--- src/rtl/gift_ctrl.sv ---
// Falling power-up controller: arms on a spawn request, drops the gift on each frame tick,
// and reports a paddle catch or a fall-out as one-cycle registered pulses.
module gift_ctrl #(
  parameter int LEFT      = 100,
  parameter int TOP       = 40,
  parameter int MAXX      = 440,
  parameter int MAXY      = 400,
  parameter int GIFT_H    = 8,
  parameter int PAD_HW    = 32,
  parameter int PAD_HH    = 4,
  parameter int FALL_STEP = 2
) (
  input  logic       clk,
  input  logic       rst,
  input  logic       frame_tick,
  input  logic       clear,
  input  logic       spawn,
  input  logic [9:0] spawn_x,
  input  logic [9:0] spawn_y,
  input  logic [2:0] spawn_kind,
  input  logic [9:0] paddle_x,
  input  logic [9:0] paddle_y,
  output logic [9:0] x,
  output logic [9:0] y,
  output logic [2:0] kind,
  output logic       active,
  output logic       caught,
  output logic [2:0] caught_kind,
  output logic       missed
);

  typedef enum logic {
    IDLE = 1'b0,
    FALL = 1'b1
  } state_t;

  localparam logic [10:0] CATCH_DY  = 11'(GIFT_H + PAD_HH);
  localparam logic [10:0] CATCH_DX  = 11'(GIFT_H + PAD_HW);
  localparam logic [10:0] MISS_Y    = 11'(TOP + MAXY + GIFT_H);
  localparam logic [10:0] STEP      = 11'(FALL_STEP);

  state_t      state, state_nx;
  logic [9:0]  x_nx, y_nx;
  logic [2:0]  kind_nx, caught_kind_nx;
  logic        caught_nx, missed_nx;

  // Geometry is evaluated 11 bits wide so the next y never wraps and the
  // differences carry a sign bit; bit 10 of each difference is its sign.
  logic [10:0] ny, dy, dx, ady, adx;
  logic        hit, fell;

  always_comb begin
    ny   = {1'b0, y} + STEP;
    dy   = ny - {1'b0, paddle_y};
    dx   = {1'b0, x} - {1'b0, paddle_x};
    ady  = dy[10] ? (~dy + 11'd1) : dy;
    adx  = dx[10] ? (~dx + 11'd1) : dx;
    hit  = (ady < CATCH_DY) && (adx < CATCH_DX);
    fell = (ny >= MISS_Y);
  end

  always_comb begin
    state_nx       = state;
    x_nx           = x;
    y_nx           = y;
    kind_nx        = kind;
    caught_nx      = 1'b0;
    caught_kind_nx = 3'd0;
    missed_nx      = 1'b0;
    if (clear) begin
      state_nx = IDLE;
    end else begin
      case (state)
        IDLE: begin
          if (spawn && (spawn_kind != 3'd0)) begin
            state_nx = FALL;
            x_nx     = spawn_x;
            y_nx     = spawn_y;
            kind_nx  = spawn_kind;
          end
        end
        FALL: begin
          if (frame_tick) begin
            y_nx = ny[9:0];
            // Catch is checked first so a gift touching the paddle at the bottom counts.
            if (hit) begin
              state_nx       = IDLE;
              caught_nx      = 1'b1;
              caught_kind_nx = kind;
            end else if (fell) begin
              state_nx  = IDLE;
              missed_nx = 1'b1;
            end
          end
        end
        default: state_nx = IDLE;
      endcase
    end
  end

  always_ff @(posedge clk) begin
    if (rst) begin
      state       <= IDLE;
      x           <= 10'd0;
      y           <= 10'd0;
      kind        <= 3'd0;
      caught      <= 1'b0;
      caught_kind <= 3'd0;
      missed      <= 1'b0;
    end else begin
      state       <= state_nx;
      x           <= x_nx;
      y           <= y_nx;
      kind        <= kind_nx;
      caught      <= caught_nx;
      caught_kind <= caught_kind_nx;
      missed      <= missed_nx;
    end
  end

  // The two-state FSM is directly visible as the renderer enable.
  assign active = (state == FALL);

endmodule

--- config.mk ---
export PLATFORM = asap7
export DESIGN_NAME = gift_ctrl
export DESIGN_NICKNAME = d
export VERILOG_FILES = /design/src/rtl/gift_ctrl.sv
export SDC_FILE = /design/constraint.sdc
export NUM_CORES = 1
export LEC_CHECK = 0
export CORE_UTILIZATION = 60
export CORNER = TC
export DETAILED_ROUTE_END_ITERATION = 8
export DONT_BUFFER_PORTS = 1
export GPL_TIMING_DRIVEN = 0
export PLACE_DENSITY = 0.78
export SLEW_MARGIN = 20
export SYNTH_ARGS = -nofsm -noshare
export SYNTH_HDL_FRONTEND = slang
export SYNTH_SLANG_ARGS = --single-unit
export TNS_END_PERCENT = 10
--- constraint.sdc ---
# times in ps, capacitances in fF
create_clock -name clk -period 658 [get_ports clk]
set_input_delay 65.8 -clock clk [delete_from_list [all_inputs] [get_ports clk]]
set_output_delay 65.8 -clock clk [all_outputs]
set_load 3 [all_outputs]
## After elaboration in Yosys (flattened, before gate mapping)

Index checks and enable logic that the tools add are counted.

| storage, ports and cells | value |
|---|---|
| register bits after elaboration | 29 |
| input bits | 48 |
| logic and storage cells | 44 |

| cells by class | value |
|---|---|
| add/subtract/negate cells | 5 |
| magnitude comparators | 3 |
| eq/ne operators | 2 |
| mux-type cells | 12 |
| bitwise operators | 6 |
| reduce and logical (&&, ||, !) cells | 9 |

Operators with widths:

| kind | count |
|---|---|
| adder 11 x 1 -> 11 bit, second input constant | 2 |
| 2-to-1 mux 11 bit | 2 |
| NOT 11 bit | 2 |
| 2-to-1 mux 10 bit | 2 |
| one-hot mux 10 bit (2 select lines) | 1 |
| adder 10 x 2 -> 11 bit, second input constant | 1 |
| greater-or-equal comparator 11 x 9 -> 1 bit, second input constant | 1 |
| < comparator 11 x 4 -> 1 bit, second input constant | 1 |
| < comparator 11 x 6 -> 1 bit, second input constant | 1 |
| subtractor 10 x 10 -> 11 bit | 1 |
| subtractor 11 x 10 -> 11 bit | 1 |
| OR reduction 5 bit | 2 |
| 2-to-1 mux 1 bit | 6 |
| AND reduction 3 bit | 2 |
| != test 2 bit, second input constant | 2 |
| NOT 1 bit | 4 |
| OR reduction 4 bit | 1 |
| nonzero test 3 bit | 1 |
| logical AND 1 bit | 2 |
| one-hot mux 1 bit (2 select lines) | 1 |
| OR reduction 2 bit | 1 |

## Logic depth before layout (Yosys ltp)

Gate-level depths: netlist of the first run.

| logic depth | value |
|---|---|
| word-level depth | 10 |
| mapped depth | 17 |
| depth with buffers taken out | 15 |

## Worst setup path before layout of the first run

Ideal clock, no wire load.

| timing path | value |
|---|---|
| kind | reg2reg |
| from | register y[1] |
| to | register caught_kind[0] |
| arrival | 532.9 ps |
| required time | 636.4 ps |
| path slack | 103.5 ps |
| stages on the path, launching flop included | 16 |
| buffers on the path | 2 |
| cell sequence | DFFHQNx1 -> BUFx2 -> INVx1 -> MAJx2 -> FAx1 -> XNOR2x2 -> XNOR2x2 -> INVx1 -> NOR2x1 -> AND3x1 -> AO21x1 -> XOR2x2 -> OR5x1 -> OR5x1 -> BUFx6f -> NOR3x1 |

| on the way | value |
|---|---|
| cells in the longest elaborated chain, start to end | 9 |

RTL lines:

| what | RTL line | text |
|---|---|---|
| start, declared | 24 | `output logic [9:0] y,` |
| start signal, assigned | 113 | `y <= y_nx;` |
| adder 10 x 2 -> 11 bit (*) | 53 | `ny = {1'b0, y} + STEP;` |
| subtractor 11 x 10 -> 11 bit (*) | 54 | `dy = ny - {1'b0, paddle_y};` |
| NOT 11 bit | 56 | `ady = dy[10] ? (~dy + 11'd1) : dy;` |
| adder 11 x 1 -> 11 bit | 56 |  |
| 2-to-1 mux 11 bit (*) | 56 |  |
| < comparator 11 x 4 -> 1 bit (*) | 58 | `hit = (ady < CATCH_DY) && (adx < CATCH_DX);` |
| logical AND 1 bit (*) | 58 |  |
| NOT 1 bit (no line) (*) | n/a |  |
| OR reduction 5 bit (no line) (*) | n/a |  |
| end signal, assigned | 116 | `caught_kind <= caught_kind_nx;` |
| end, declared | 28 | `output logic [2:0] caught_kind,` |

Every way passes the cells marked *; elsewhere a longest branch is shown, timed or not.
A chain may end at the register's enable or synchronous reset.

## Worst setup path after layout of the first run

Ends and elaborated chain as after synthesis.

==> reports/results.tsv, run 1 <==
stage	metric	value	unit
outcome	status	finished, final reports clean	
sta	setup-tns-final	0	ps
floorplan	io_pins	77	
cts	cts-buffers-inserted	5	
yosys	seq_area_frac_synth	18.2	%
floorplan	core_area	75.6	um^2
power_and_ir_drop	ir_drop	0.00108	V
worst_setup_path	worstReg2RegStart	y[1]$_SDFFE_PP0P_	
floorplan	fp.dieW	10.8	um
power_and_ir_drop	pwr-share-comb	47.4	%
floorplan	dieHeight	10.8	um
detailed_routing	vias_per_cell	7.44	
worst_setup_path	crit_required	695	ps
worst_setup_path	end_kind	flop	
final_layout	nets	446	
final_layout	antenna_cells	0	
worst_setup_path	rrSetupSlack	66	ps
detailed_routing	wirelength	890	um
worst_setup_path	worstSetupPathType	flop to flop	
worst_setup_path	worstSetupStartpointType	flop	
cts	clk_latency	51	ps
cts	postCtsSetupBuffers	0	
sta	rsz0062_at_grt	false	
placed_design	gp_congestion	0.579	
final_layout	areaGrowthSynthToFinish	5.70	%
sta	drv_slew	0	
detailed_routing	ant_nets	0	
sta	setup_violations	0	
yosys	synth-seq-cells	29	
worst_setup_path	crit_chain	BUFx2, INVx1, MAJx2, FAx1, XNOR2x2, XNOR2x2, INVx1, NOR2x1, AND3x1, AO21x1, XOR2x2, OR5x1, OR5x1, BUFx6f, NOR3x1	
power_and_ir_drop	p_per_area	3780	nW/um^2
cts	cts-htree-levels	2	
min_path	hold_path.class	input port to flop	
detailed_routing	vias	3432	
cts	cts_resized	0	
floorplan	rows	32	
final_layout	final_common_cell	INVx1	
min_path	hold_end	active$_SDFF_PP0_	
sta	worst_slack	65.8	ps
min_path	hold_path_depth	2	
power_and_ir_drop	pwr-share-seq	32.4	%
global_routing	grt_pass1_vias	3198	
cts	cts_tree	built	
floorplan	die_area	117	um^2
sta	timing.slew.headroom	69.4	%
final_layout	final_cell_mix	INVx1, NAND2x1, DFFHQNx1, XNOR2x2, OA211x2	
sta	fin_crit_sh	90.0	%
worst_setup_path	path_max_fanout	10	
worst_setup_path	cpPeakStageDelay	71	ps
yosys	syn-num-nets	439	
cts	path_clk_slew	31	ps
detailed_routing	drt_iter0_markers	93	
worst_setup_path	worstPathArrival	629	ps
yosys	async_flop_share	0	%
worst_setup_path	critical_path_buf_inv_count	4	
placed_design	dp_slack	67.6	ps
sta	fin_crit	592	ps
sta	hold_violations	0	
yosys	ys.warnings.count	1	
sta	tightest_slew	97.8	ps
power_and_ir_drop	p_int	119	uW
placed_design	dpl.hpwl	741	um
power_and_ir_drop	swShare	36.0	%
job	max-cap-violations	0	
global_routing	grt_pass1_wl	1430	um
detailed_routing	drcViolationCount	0	
worst_setup_path	r2r_cells	15	
floorplan	start_util	61.6	%
yosys	syn-cell-area	46.6	um^2
detailed_routing	firstDrtPassIters	3	
worst_setup_path	critPathTopFamily	simple AND/OR/NAND/NOR gates	
power_and_ir_drop	clkPwrFrac	20.2	%
yosys	synth_flop_cell	DFFHQNx1	
sta	final.setup_skew	4.78	ps
global_routing	grt_max_degree	11	
worst_setup_path	cp_slowest_cell	DFFHQNx1	
final_layout	drive_above_1_share	40.3	%
yosys	synth_area_per_cell	0.120	um^2
detailed_routing	wl_per_cell	1.93	um
cts	holdBufCountCts	0	
min_path	worstHoldStart	clear	
placed_design	portBuffers	0	
power_and_ir_drop	switchingPower	66.9	uW
cts	clockBufferDepth	2	
sta	max_freq	1.69	GHz
yosys	synthCells	389	
cts	cts-root-buf	BUFx2	
yosys	synth_cell_types	39	
power_and_ir_drop	p_leak	0.0398	uW
global_routing	grt_use_total	9.53	%
cts	cts_num_sinks	29	
global_routing	overflow	0	
worst_setup_path	r2r_end	caught_kind[0]$_SDFF_PP0_	
[layer usage]
| metal | wire length (um) | global-route usage, % |
|---|---|---|
| M7 | 0 | 0 |
| M6 | 0 | 0 |
| M5 | 57 | 3.89 |
| M4 | 99 | 4.28 |
| M3 | 396 | 18.0 |
| M2 | 336 | 20.6 |
[worst reg2reg max path, stage delays in order, from the launching register on]
cell      delay (ps)
DFFHQNx1          71
BUFx2             44
INVx1             40
MAJx2             42
FAx1              41
XNOR2x2           45
XNOR2x2           32
INVx1             17
NOR2x1            21
AND3x1            40
AO21x1            24
XOR2x2            28
OR5x1             43
OR5x1             50
BUFx6f            27
NOR3x1            14
[through the flow]
step / utilization (%) / hold WS [ps] / cells / power, uW / cell area, um^2
final: 65.1 / 23.6 / 461 / 186 / 49.2
after global routing: 65.1 / 19.6 / 461 / 192 / 49.2
after CTS: 65.1 / 21.7 / 461 / 186 / 49.2
after detailed placement: 64.1 / 61.6 / 453 / 151 / 48.4
after global placement: 64.1 / 60.7 / 453 / 150 / 48.4
after floorplan: - / 57.8 / 389 / 144 / 46.6
[worst max path at each step]
stage | startpoint | end | slack [ps] | cells past startpoint
finish | y[1]$_SDFFE_PP0P_ | caught_kind[0]$_SDFF_PP0_ | 66 | 15
global route | y[1]$_SDFFE_PP0P_ | caught_kind[1]$_SDFF_PP0_ | 43 | 15
CTS | y[1]$_SDFFE_PP0P_ | caught_kind[0]$_SDFF_PP0_ | 64 | 15
detailed placement | y[1]$_SDFFE_PP0P_ | caught_kind[2]$_SDFF_PP0_ | 68 | 15
global placement | y[1]$_SDFFE_PP0P_ | caught_kind[2]$_SDFF_PP0_ | 70 | 15
floorplan | y[1]$_SDFFE_PP0P_ | caught_kind[0]$_SDFF_PP0_ | 104 | 15
[final cells by class]
cell class	count	area, um^2
tap	64	1.87
sequential	29	8.46
clock buffer	7	0.685
multi-input combinational	289	34.0
clock inverter	1	0.102
inverter	46	2.01
fill	430	26.4
buffer	25	2.07
[cells in the mapped netlist (12+ instances only)]
| library cell | n | share of area (%) |
|---|---|---|
| XOR2x2 | 17 | 5.9 |
| BUFx2 | 20 | 3.1 |
| NAND2x1 | 37 | 7.0 |
| XNOR2x2 | 27 | 9.3 |
| AND2x2 | 14 | 2.6 |
| NOR2x1 | 12 | 2.3 |
| MAJx2 | 12 | 3.4 |
| DFFHQNx1 | 29 | 18 |
| INVx1 | 46 | 4.3 |
| AO21x1 | 24 | 4.5 |
| OA211x2 | 26 | 6.5 |
| AND3x1 | 16 | 3.0 |
| OR3x1 | 13 | 2.4 |
[sequential cells by signal, indices dropped and copies added (netlist names)]
signal	count
x	10
y	10
caught_kind	3
kind	3
active	1
caught	1
missed	1
[kinds of logic (layout without fill, tap and decap cells)]
| kind of cell | after synthesis | count (layout) | share of synthesized area [%] |
|---|---|---|---|
| AOI/OAI and AO/OA | 112 | 112 | 29.8 |
| adders and majority gates | 14 | 14 | 4.26 |
| buffers and inverters | 71 | 79 | 8.77 |
| DFF | 29 | 29 | 18.2 |
| xor gates and xnor gates | 44 | 44 | 15.2 |
| and+or+nand+nor | 119 | 119 | 23.8 |
[power groups by stage]
| stage | Sequential [uW] | Combinational, uW | Clock, uW |
|---|---|---|---|
| after global routing | 60.5 | 92.4 | 39.0 |
| final | 60.3 | 88.1 | 37.5 |
| after global placement | 62.5 | 87.2 | 0 |
| after detailed placement | 62.5 | 88.1 | 0 |
| after floorplan | 61.8 | 82.0 | 0 |
| after CTS | 60.3 | 88.3 | 37.6 |
Note: power is estimated with default switching activity, not from simulation.
==> run 2: changes to the inputs <==
Settings changed: CORE_ASPECT_RATIO set to 1.5.
==> run 2 against run 1 <==
Wire length is 3.1% higher; sequential power about the same; via count up 1.7%; highest routed layer unchanged; utilization grew 1.3 points; hold slack worse by 3.0 ps; die area grew 0.63%; sequential share of layout area fell by 0.21 points.
==> reports/results.tsv, run 2 (same netlist as run 1, synthesis figures left out) <==
stage	metric	value	unit	change
outcome	status	finished, final reports clean		
worst_setup_path	critPathLaunch	y[1]$_SDFFE_PP0P_		
power_and_ir_drop	switchingPower	67.5	uW	+0.92%
global_routing	grt_max_degree	11		unchanged
sta	drv_slew	0		unchanged
sta	worst_slack	62.4	ps	-3.32 ps
detailed_routing	ant_nets	0		unchanged
floorplan	die_area	118	um^2	+0.63%
floorplan	dieHeight	12.8	um	+18%
cts	clk_latency	52	ps	about the same
sta	timing.slew.headroom	68.5	%	-0.97 points
final_layout	nets	446		unchanged
placed_design	placed_area	48.8	um^2	+0.84%
detailed_routing	firstDrtPassIters	3		unchanged
global_routing	grt_use_total	9.58	%	+0.050 points
min_path	worstHoldStart	clear		
sta	max_freq	1.68	GHz	-0.56%
final_layout	final_cell_mix	INVx1, NAND2x1, DFFHQNx1, XNOR2x2, OA211x2		
global_routing	grt_pass1_vias	3317		+3.7%
final_layout	design_area	49.8	um^2	+1.2%
sta	tightest_slew	101	ps	+3.10 ps
worst_setup_path	crit_chain	BUFx2, INVx1, MAJx2, FAx1, XNOR2x2, XNOR2x2, INVx1, NOR2x1, AND3x1, AO21x1, XOR2x2, OR5x1, OR5x1, BUFx6f, NOR3x1		
job	max-cap-violations	0		unchanged
floorplan	rows	39		+22%
worst_setup_path	worstSetupPathType	flop to flop		
power_and_ir_drop	p_int	127	uW	+7.1%
power_and_ir_drop	p_per_area	3910	nW/um^2	+3.6%
sta	fin_crit_sh	90.5	%	+0.50 points
cts	cts-root-buf	BUFx2		
cts	cts-htree-levels	2		unchanged
detailed_routing	vias_per_cell	7.35		-1.3%
sta	setup_violations	0		unchanged
placed_design	portBuffers	0		unchanged
final_layout	fin_cells	475		+3.0%
worst_setup_path	critPathTopFamily	simple AND/OR/NAND/NOR gates		
worst_setup_path	worstReg2RegStart	y[1]$_SDFFE_PP0P_		
floorplan	io_pins	77		unchanged
detailed_routing	wirelength	918	um	+3.1%
cts	path_clk_slew	33	ps	+2 ps
sta	final.setup_skew	5.63	ps	+0.849 ps
worst_setup_path	critical_path_buf_inv_count	4		unchanged
power_and_ir_drop	swShare	34.6	%	-1.3 points
placed_design	dp_slack	66.8	ps	-0.859 ps
sta	hold_violations	0		unchanged
cts	cts-buffers-inserted	5		unchanged
power_and_ir_drop	p_leak	0.0402	uW	+0.90%
worst_setup_path	worstSetupStartpointType	flop		
detailed_routing	drt_iter0_markers	75		-19%
worst_setup_path	cp_slowest_cell	DFFHQNx1		
worst_setup_path	cpPeakStageDelay	74	ps	+2 ps
cts	clockBufferDepth	2		unchanged
worst_setup_path	worstPathArrival	633	ps	+3 ps
detailed_routing	vias	3489		+1.7%
power_and_ir_drop	ir_drop	0.00129	V	+19%
cts	cts_resized	0		unchanged
power_and_ir_drop	pwr-share-comb	45.6	%	-1.8 points
placed_design	dpl.hpwl	770	um	+4.0%
sta	rsz0062_at_grt	false		
floorplan	core_area	75.1	um^2	-0.69%
worst_setup_path	end_kind	flop		
final_layout	antenna_cells	0		unchanged
placed_design	placedCellCount	467		+3.1%
cts	cts_num_sinks	29		unchanged
cts	postCtsSetupBuffers	0		unchanged
global_routing	overflow	0		unchanged
final_layout	areaGrowthSynthToFinish	7.02	%	
placed_design	gp_congestion	0.568		-1.9%
cts	holdBufCountCts	0		unchanged
floorplan	start_util	62.0	%	+0.43 points
min_path	hold_path.class	input port to flop		
detailed_routing	wl_per_cell	1.93	um	+0.11%
floorplan	fp.dieW	9.19	um	-15%
power_and_ir_drop	clkPwrFrac	23.5	%	+3.3 points
sta	setup-tns-final	0	ps	unchanged
global_routing	grt_pass1_wl	1490	um	+4.7%
power_and_ir_drop	pwr-share-seq	30.9	%	-1.5 points
final_layout	final_common_cell	INVx1		
worst_setup_path	path_max_fanout	10		unchanged
cts	cts_tree	built		
final_layout	drive_above_1_share	40.3	%	unchanged
worst_setup_path	crit_required	695	ps	about the same
detailed_routing	drcViolationCount	0		unchanged
final_layout	utilization	66.4	%	+1.3 points
final_layout	reg_top3	x (10), y (10)		
sta	fin_crit	596	ps	+3.32 ps
final_layout	fillers	452		+5.1%
[run 2: worst paths after layout]
path | to | slack, ps | cells after the start
setup / recovery | caught_kind[0]$_SDFF_PP0_ | 62 | 15
hold / removal | active$_SDFF_PP0_ | 21 | 2
setup reg to reg | caught_kind[0]$_SDFF_PP0_ | 62 | 15
hold reg to reg | caught_kind[0]$_SDFF_PP0_ | 58 | 1
[run 2: cell type report]
type	count	area, um^2	share of cell area (%)
plain buffers	25	2.07	4.16
clock buffers	7	0.919	1.84
clock inverters	1	0.0729	0.146
inverters	46	2.01	4.04
multi-input cells	289	34.0	68.3
flip-flops and latches	29	8.46	17.0
well taps	78	2.27	4.57
[run 2: layer usage]
metal / vias to the layer above / global-route usage, % / wire [um]
M1: 1363 / - / -
M2: 1886 / 17.2 / 289
M3: 189 / 22.3 / 496
M4: 51 / 3.25 / 79
M5: 0 / 3.52 / 52
M6: 0 / 0 / 0
M7: - / 0 / 0
[run 2: power groups by stage]
stage	clock, uW	sequential [uW]	combinational, uW
after global routing	47.7	60.4	93.0
after CTS	46.0	60.2	89.0
after detailed placement	0	62.4	88.5
after global placement	0	62.3	87.5
final	45.8	60.2	88.9
after floorplan	0	61.8	82.0
[run 2: stage by stage]
stage / hold WS (ps) / power [uW]
global route: 19.8 / 201
global placement: 59.4 / 150
floorplan: 57.8 / 144
detailed placement: 59.8 / 151
CTS: 20.2 / 195
finish: 20.6 / 195
==> run 3: changes to the inputs <==
Settings changed: GPL_TIMING_DRIVEN 0 to not set, SLEW_MARGIN 20 to not set.
==> run 3 against run 2 <==
Via count down 3.9%; flip-flop and latch count is the same; sequential share of layout area increased by 0.59 points; clock skew grew 0.42 ps; critical path depth down 4; wire length rose by 1.5%; sequential power up 4.0%; clock power increased by 4%; die area unchanged; count of clock-buffer cells in the layout is the same; first-iteration DRC count down 12%; global-route usage up 0.076 points; critical path type unchanged; largest power group unchanged.
==> reports/results.tsv, run 3 (same netlist as run 1, synthesis figures left out) <==
stage	metric	value	unit	change
outcome	status	finished, final reports clean		
sta	hold_violations	0		unchanged
sta	worst_slack	81.3	ps	+18.9 ps
placed_design	dpl.hpwl	755	um	-1.9%
power_and_ir_drop	ir_drop	0.00130	V	+0.96%
final_layout	reg_top3	x (10), y (10)		
sta	fin_crit	577	ps	-18.9 ps
final_layout	antenna_cells	0		unchanged
cts	cts-root-buf	BUFx2		
detailed_routing	drt_iter0_markers	66		-12%
sta	setup-tns-final	0	ps	unchanged
placed_design	portBuffers	0		unchanged
final_layout	design_area	48.1	um^2	-3.4%
cts	path_clk_slew	32	ps	about the same
final_layout	final_common_cell	INVx1		
detailed_routing	firstDrtPassIters	4		+1
cts	clk_latency	54	ps	+2 ps
detailed_routing	drcViolationCount	0		unchanged
floorplan	io_pins	77		unchanged
power_and_ir_drop	report.power.total	193	uW	-0.96%
detailed_routing	wirelength	932	um	+1.5%
sta	fin_crit_sh	87.6	%	-2.9 points
cts	cts_tree	built		
worst_setup_path	end_kind	flop		
sta	timing.slew.headroom	48.1	%	-20 points
final_layout	regArea	8.46	um^2	unchanged
cts	cts_num_sinks	29		unchanged
final_layout	drive_above_1_share	37.1	%	-3.2 points
cts	cts-htree-levels	2		unchanged
cts	clockBufferDepth	2		unchanged
final_layout	multi_input_area	34.0	um^2	unchanged
placed_design	placed_area	46.9	um^2	-3.9%
cts	cts-buffers-inserted	5		unchanged
worst_setup_path	worstSetupPathType	flop to flop		
final_layout	final_cell_mix	INVx1, NAND2x1, DFFHQNx1, XNOR2x2, OA211x2		
worst_setup_path	crit_required	709	ps	+13 ps
detailed_routing	ant_nets	0		unchanged
final_layout	nets	426		-4.5%
sta	final.setup_skew	6.05	ps	+0.418 ps
cts	postCtsSetupBuffers	0		unchanged
sta	setup_violations	0		unchanged
placed_design	gp_congestion	0.567		-0.21%
sta	drv_slew	0		unchanged
floorplan	core_area	75.1	um^2	unchanged
detailed_routing	vias	3354		-3.9%
global_routing	grt_max_degree	29		+18
global_routing	grt_pass1_vias	3256		-1.8%
floorplan	die_area	118	um^2	unchanged
worst_setup_path	worstPathArrival	627	ps	-5 ps
sta	max_freq	1.73	GHz	+3.3%
detailed_routing	wl_per_cell	2.05	um	+6.0%
global_routing	overflow	0		unchanged
worst_setup_path	path_max_fanout	8		-2
global_routing	grt_use_total	9.66	%	+0.076 points
power_and_ir_drop	p_leak	0.0374	uW	-6.8%
min_path	hold_path.class	input port to flop		
detailed_routing	vias_per_cell	7.37		+0.36%
floorplan	rows	39		unchanged
final_layout	fillers	423		-6.4%
global_routing	grt_pass1_wl	1500	um	+0.13%
sta	rsz0062_at_grt	false		
floorplan	fp.dieW	9.19	um	unchanged
final_layout	areaGrowthSynthToFinish	3.41	%	
power_and_ir_drop	p_per_area	4010	nW/um^2	+2.5%
floorplan	start_util	62.0	%	unchanged
floorplan	dieHeight	12.8	um	unchanged
placed_design	dp_slack	87.9	ps	+21.1 ps
sta	tightest_slew	166	ps	+65.1 ps
worst_setup_path	worstSetupStartpointType	flop		
final_layout	utilization	64.1	%	-2.2 points
job	max-cap-violations	0		unchanged
## run 3: cell count changes in the layout (fill, tap and decap cells not counted), sizes merged
| cell | before | now |
|---|---|---|
| BUF | 32 | 12 |
## run 3: metrics by stage
stage / instances / hold WS (ps)
finish: 455 / 16.9
global placement: 444 / 59.9
global route: 455 / 14.2
floorplan: 389 / 57.8
detailed placement: 444 / 60.5
CTS: 454 / 0.468
## run 3: cell type report
type                       count  share of cell area (%)
timing repair buffer           5                   0.818
sequential                    29                    17.6
clock buffer                   7                    1.91
tap                           78                    4.72
inverter                      46                    4.18
multi-input combinational    289                    70.7
clock inverter                 1                   0.151
## run 3: metal layers
layer	routed length, um	up-vias	track usage, %
M4	87	49	3.93
M5	48	0	3.27
M6	0	0	0
M1	-	1323	-
M7	0	-	0
M2	281	1782	16.2
M3	514	200	23.1
## run 3: path summary, 6_finish.rpt
check,startpoint,depth (start not counted),slack (ps),endpoint
min,rst,2,17,y[1]$_SDFFE_PP0P_
min reg2reg,kind[0]$_SDFFE_PP0P_,1,53,caught_kind[0]$_SDFF_PP0_
max reg2reg,y[3]$_SDFFE_PP0P_,11,81,active$_SDFF_PP0_
max,y[3]$_SDFFE_PP0P_,11,81,active$_SDFF_PP0_
## run 3: critical path: stages, from the launching register on
cell      delay [ps]
DFFHQNx1          79
OR5x1             78
NOR2x1            43
XNOR2x2           49
OA211x2           38
OA211x2           37
OR4x1             45
AO21x1            26
XOR2x2            26
OR5x1             43
OR5x1             69
AO21x2            38
## run 3: timing repair
action / CTS / global route
hold endpoints to repair: 2 / 1
hold buffers: 2 / 1
gates resized for setup: 0 / 0
## run 3: power by group
group	switching, uW	internal [uW]
logic	39.6	43.3
registers	6.35	56.2
clock network	21.4	26.1
total	67.3	126
